===== config.mk =====
export PLATFORM = asap7
export DESIGN_NAME = aes_key_sched_ctrl
export DESIGN_NICKNAME = d
export VERILOG_FILES = /design/src/rtl/aes_key_sched_ctrl.sv
export SDC_FILE = /design/constraint.sdc
export NUM_CORES = 2
export LEC_CHECK = 0
export BUFFER_PORTS_ARGS = -buffer_cell BUFx2_ASAP7_75t_R
export CELL_PAD_IN_SITES_DETAIL_PLACEMENT = 1
export CELL_PAD_IN_SITES_GLOBAL_PLACEMENT = 2
export CORE_UTILIZATION = 27
export CORNER = WC
export DETAILED_ROUTE_END_ITERATION = 7
export PLACE_DENSITY = 0.67
export REMOVE_ABC_BUFFERS = 1
export SYNTH_ARGS = -nofsm -noshare
export SYNTH_HDL_FRONTEND = slang
export SYNTH_SLANG_ARGS = --single-unit

===== constraint.sdc =====
# times in ps, capacitances in fF
create_clock -name clk -period 940 [get_ports clk]
set_input_delay 235 -clock clk [delete_from_list [all_inputs] [get_ports clk]]
set_output_delay 235 -clock clk [all_outputs]
set_load 1 [all_outputs]

===== src/rtl/aes_key_sched_ctrl.sv =====
// AES-128 key-expansion sequencer: drives a one-round subkey generator
// ten times and keeps RK[0..10]. Optional watchdog: KEY_SCHED_TIMEOUT_EN.
module aes_key_sched_ctrl #(
    parameter int KEY_LEN     = 128,
    parameter int WORD_LEN    = 32,
    parameter int NUM_ROUNDS  = 10,
    parameter int TIMEOUT_CYC = 64
) (
    input  logic                clk,
    input  logic                reset,
    input  logic [KEY_LEN-1:0]  key_in,
    input  logic                start,
    output logic                busy,
    output logic                key_ready,
    output logic [WORD_LEN-1:0] gsk_rcon,
    output logic [KEY_LEN-1:0]  gsk_data,
    output logic                gsk_valid_in,
    input  logic [KEY_LEN-1:0]  gsk_data_out,
    input  logic                gsk_valid_out,
    input  logic [3:0]          rk_idx,
    output logic [KEY_LEN-1:0]  rk_data
`ifdef KEY_SCHED_TIMEOUT_EN
    ,
    output logic                err
`endif
);

    if (KEY_LEN != 128 || WORD_LEN < 8 || NUM_ROUNDS != 10 ||
        TIMEOUT_CYC < 2) begin : g_bad_cfg
        $error("aes_key_sched_ctrl: unsupported configuration");
    end

    localparam logic [3:0] LAST_IDX = 4'(NUM_ROUNDS);
    localparam logic [WORD_LEN-1:0] RCON_FIRST =
        {8'h01, {(WORD_LEN-8){1'b0}}};

    typedef enum logic [1:0] {
        S_IDLE,
        S_ISSUE,
        S_WAIT,
        S_DONE
    } state_t;

    state_t                r_state;
    logic [3:0]            r_round;
    logic                  r_busy;
    logic                  r_key_ready;
    logic                  r_valid_in;
    logic [WORD_LEN-1:0]   r_rcon;
    logic [KEY_LEN-1:0]    r_data;
    logic [KEY_LEN-1:0]    r_rk_data;
    logic [KEY_LEN-1:0]    r_rk [0:NUM_ROUNDS];

    logic                  w_load;
    logic                  w_cap;
    logic                  w_rd_ok;

`ifdef KEY_SCHED_TIMEOUT_EN
    localparam int TW = $clog2(TIMEOUT_CYC);
    localparam logic [TW-1:0] TO_LAST = TW'(TIMEOUT_CYC - 1);
    logic [TW-1:0]         r_to;
    logic                  r_err;
    assign err = r_err;
`endif

    // GF(2^8) doubling used to step the round constant
    function automatic logic [7:0] xtime(input logic [7:0] b);
        return {b[6:0], 1'b0} ^ (b[7] ? 8'h1B : 8'h00);
    endfunction

    assign w_load  = start && (r_state == S_IDLE || r_state == S_DONE);
    assign w_cap   = gsk_valid_out && (r_state == S_WAIT);
    assign w_rd_ok = (rk_idx <= LAST_IDX);

    assign busy         = r_busy;
    assign key_ready    = r_key_ready;
    assign gsk_valid_in = r_valid_in;
    assign gsk_rcon     = r_rcon;
    assign gsk_data     = r_data;
    assign rk_data      = r_rk_data;

    // Control FSM: load, issue one request per round, capture, finish
    always_ff @(posedge clk) begin
        if (reset) begin
            r_state     <= S_IDLE;
            r_round     <= 4'd0;
            r_busy      <= 1'b0;
            r_key_ready <= 1'b0;
            r_valid_in  <= 1'b0;
            r_rcon      <= '0;
            r_data      <= '0;
`ifdef KEY_SCHED_TIMEOUT_EN
            r_to        <= '0;
            r_err       <= 1'b0;
`endif
        end else begin
            unique case (r_state)
                S_IDLE, S_DONE: begin
                    if (w_load) begin
                        r_data      <= key_in;
                        r_round     <= 4'd1;
                        r_rcon      <= RCON_FIRST;
                        r_key_ready <= 1'b0;
                        r_busy      <= 1'b1;
                        r_valid_in  <= 1'b1;
                        r_state     <= S_ISSUE;
`ifdef KEY_SCHED_TIMEOUT_EN
                        r_err       <= 1'b0;
`endif
                    end
                end
                S_ISSUE: begin
                    r_valid_in <= 1'b0;
                    r_state    <= S_WAIT;
`ifdef KEY_SCHED_TIMEOUT_EN
                    r_to       <= '0;
`endif
                end
                S_WAIT: begin
                    if (gsk_valid_out) begin
                        r_data <= gsk_data_out;
                        r_rcon <= {xtime(r_rcon[WORD_LEN-1 -: 8]),
                                   {(WORD_LEN-8){1'b0}}};
                        if (r_round == LAST_IDX) begin
                            r_busy      <= 1'b0;
                            r_key_ready <= 1'b1;
                            r_state     <= S_DONE;
                        end else begin
                            r_round    <= r_round + 4'd1;
                            r_valid_in <= 1'b1;
                            r_state    <= S_ISSUE;
                        end
                    end
`ifdef KEY_SCHED_TIMEOUT_EN
                    else if (r_to == TO_LAST) begin
                        r_err   <= 1'b1;
                        r_busy  <= 1'b0;
                        r_state <= S_IDLE;
                    end else begin
                        r_to <= r_to + 1'b1;
                    end
`endif
                end
                default: r_state <= S_IDLE;
            endcase
        end
    end

    // Round-key store; deliberately not cleared by reset
    always_ff @(posedge clk) begin
        if (w_load) begin
            r_rk[0] <= key_in;
        end else if (w_cap) begin
            r_rk[r_round] <= gsk_data_out;
        end
    end

    // Registered read port; indices past the last round read as zero
    always_ff @(posedge clk) begin
        if (reset) begin
            r_rk_data <= '0;
        end else if (w_rd_ok) begin
            r_rk_data <= r_rk[rk_idx];
        end else begin
            r_rk_data <= '0;
        end
    end

endmodule


==> results.ini <==
[route]
drc=0
via_per_inst=8.26
route.m4.wl_microns=1920
num_vias=78880
drt_iter0_drc=1441
firstDrtPassIters=6
routed_wl_microns=33500
m2_length_microns=14400
wl_per_cell_microns=3.51
antenna_left=0
wl_m3_microns=16400
routed.top_layer=M5

[worst_setup_path]
arrival_ps=873
cp-start-kind=flip-flop
critPathMaxStageDelay_ps=160
setup.worst_path.class=flip-flop to flip-flop
critPathLaunch=r_state[1]
worstPathCellList=INVx6 > AND3x4 > AND5x1 > BUFx2 > BUFx5 > NOR2x1 > AO21x1
worstPathMaxFanout=41
rrSetupSlack_ps=219
required_ps=1092
end_kind=flip-flop
worstReg2RegStart=r_state[1]
crit_slowest_cell=AND5x1

[sta]
whs_ps=79.8
final-hold-violation-count=0
min_period_ps=721
finalSetupViolCount=0
setup_slack_ps=219
post-route-period-util=0.767
slew_violations=0
rsz0062_at_grt=no
max_freq_mhz=1390
slew_headroom=0.123
worst_pin_slew_ps=280
fin_skew_ps=15.2

[logic_synthesis]
synth_top_area_cell=DFFHQNx1
netlist_area_sq_um=1140
ys_top_cells_by_area=DFFHQNx1 43%, OA21x2 10%, NAND2x1 9.3%
synth.avg_cell_area_sq_um=0.129
synth_warnings=1
synth_top_area_share=0.431
synthCells=8799
ys_ff_latch=1681
yosysUniqueCellTypes=28
yosysSeqAreaShare=0.431

[place]
placed_area_sq_um=1140
hpwl_microns=21700
io_buffer_count=530
placed_cells=9356
place_ws_ps=133
gp_congestion=0.548

[layout]
areaGrowthSynthToFinish_pct=5.15
n_antenna_cell=0
drive_above_1_share=0.380
final_net_count=9006
stdcell_area_sq_um=1200
stdcell_count=9544
mostFrequentLayoutCells=1,680 x DFFHQNx1, 1,203 x NAND2x1, 1,153 x OA21x2, 1,135 x AO21x1, 641 x AND2x2
final_common_cell=DFFHQNx1

[die]
coreArea_sq_um=4200
die_height_microns=66.9
die_area_sq_um=4470
io_pins=555
die_x_microns=66.9
placementRows=240
initial_core_util=0.270

[status]
status=complete, no violations

[job]
maxCapViolations=0

[clock_network]
cts_htree_levels=3
cts_sinks=1681
cts_tree=built
cts-hold-fix-buffers=0
clkTransAtPathRegs_ps=21
cts_resized=0
cts_root_buf=BUFx16f
numCtsBuffers=106
cts_setup_buffers=0
clk_path_buf_depth=4
clk_latency_ps=172

[global_routing]
grt_pass1_vias=73298
gr-total-overflow=0
grt_use_total=0.0860
grt_start_max_net_pins=88
grt_pass1_wl_microns=47200

[power]
pwr-share-clk=0.383
p_sw_w=0.00107
swShare=0.240
p_int_w=0.00336
leakage_nw=14400
power.ir.vdd_worst_uv=2110
power_frac_seq=0.453
p_comb_frac=0.164
power.density_nw_per_um2=3720

[worst_hold_path]
hold_start=gsk_valid_in
hold_path_class=flip-flop to flip-flop

## cell usage after synthesis
cell	instances
OR4x1	48
INVx1	616
AO21x1	1136
OR3x1	39
TIELOx1	1
OA211x2	422
DFFHQNx1	1681
BUFx3	142
BUFx2	678
AND3x1	133
BUFx4f	33
OAI21x1	129
AOI21x1	6
BUFx12f	53
OR2x2	172
AND3x4	1
AO221x1	174
AND5x1	3
AO32x1	4
AOI211x1	42
NAND2x1	1203
AND4x1	1
XOR2x2	3
NOR2x1	241
BUFx6f	40
AND2x2	641
INVx2	4
OA21x2	1153
## final cells by class
| type | count | area (sq um) |
|---|---|---|
| flip-flops and latches | 1681 | 490 |
| clock buffers | 166 | 56.6 |
| inverters | 620 | 27.4 |
| well taps | 722 | 21.1 |
| multi-input cells | 5551 | 534 |
| tie cells | 24 | 1.05 |
| repair buffers | 758 | 61.6 |
| clock inverters | 22 | 3.43 |
| fillers | 21293 | 3010 |
## worst max-delay path, delay by kind of cell (launching register included)
kind            cells  cell delay (ps)
buf+inv             3              217
simple gates        3              299
compound gates      1               36
flops               1              122
## routing by layer
layer  up-vias  global-route usage
M1       28936                   -
M2       45883               0.208
M3        3432               0.181
M4         629              0.0136
M5           0              0.0132
M6           0                   0
M7           -                   0
## power groups by stage
stage          clock network (W)  logic [W]  registers [W]
6_report                 0.00170   0.000731        0.00201
3_3_place_gp                   0   0.000725        0.00206
2_1_floorplan                  0   0.000609        0.00205
5_1_grt                  0.00177   0.000771        0.00202
3_5_place_dp                   0   0.000732        0.00206
4_1_cts                  0.00172   0.000736        0.00201
## sequential cells by signal, summed over array words and instances (netlist names)
signal and count:
gsk_data 128, r_round 4, rk_data 128, busy 1, r_state 2, r_rk 1408, gsk_rcon 8, gsk_valid_in 1
key_ready 1
## worst paths after layout
kind	endpoint	depth (start not counted)
worst max-delay path	r_rk[2][14]	7
worst max register to register	r_rk[2][14]	7
worst min-delay path	gsk_valid_in	1
worst min register to register	gsk_valid_in	1
## kinds of logic (layout without fill, tap and decap cells)
| kind of cell | Yosys count | count (layout) | synth area share |
|---|---|---|---|
| AND/OR/NAND/NOR | 2482 | 2482 | 0.192 |
| other | 1 | 24 | 0.0000385 |
| XOR/XNOR | 3 | 3 | 0.000423 |
| flip-flops | 1681 | 1681 | 0.431 |
| AO/OA/AOI/OAI | 3066 | 3066 | 0.277 |
| buffers and inverters | 1566 | 1566 | 0.0991 |
## stage by stage
stage	power, W	TNS, ps	util
global placement	0.00278	0	0.270
global route	0.00457	0	0.284
CTS	0.00447	0	0.284
detailed placement	0.00279	0	0.270
floorplan	0.00266	-2474350	-
finish	0.00444	0	0.284
No activity file was read; power rests on OpenSTA's default activity.
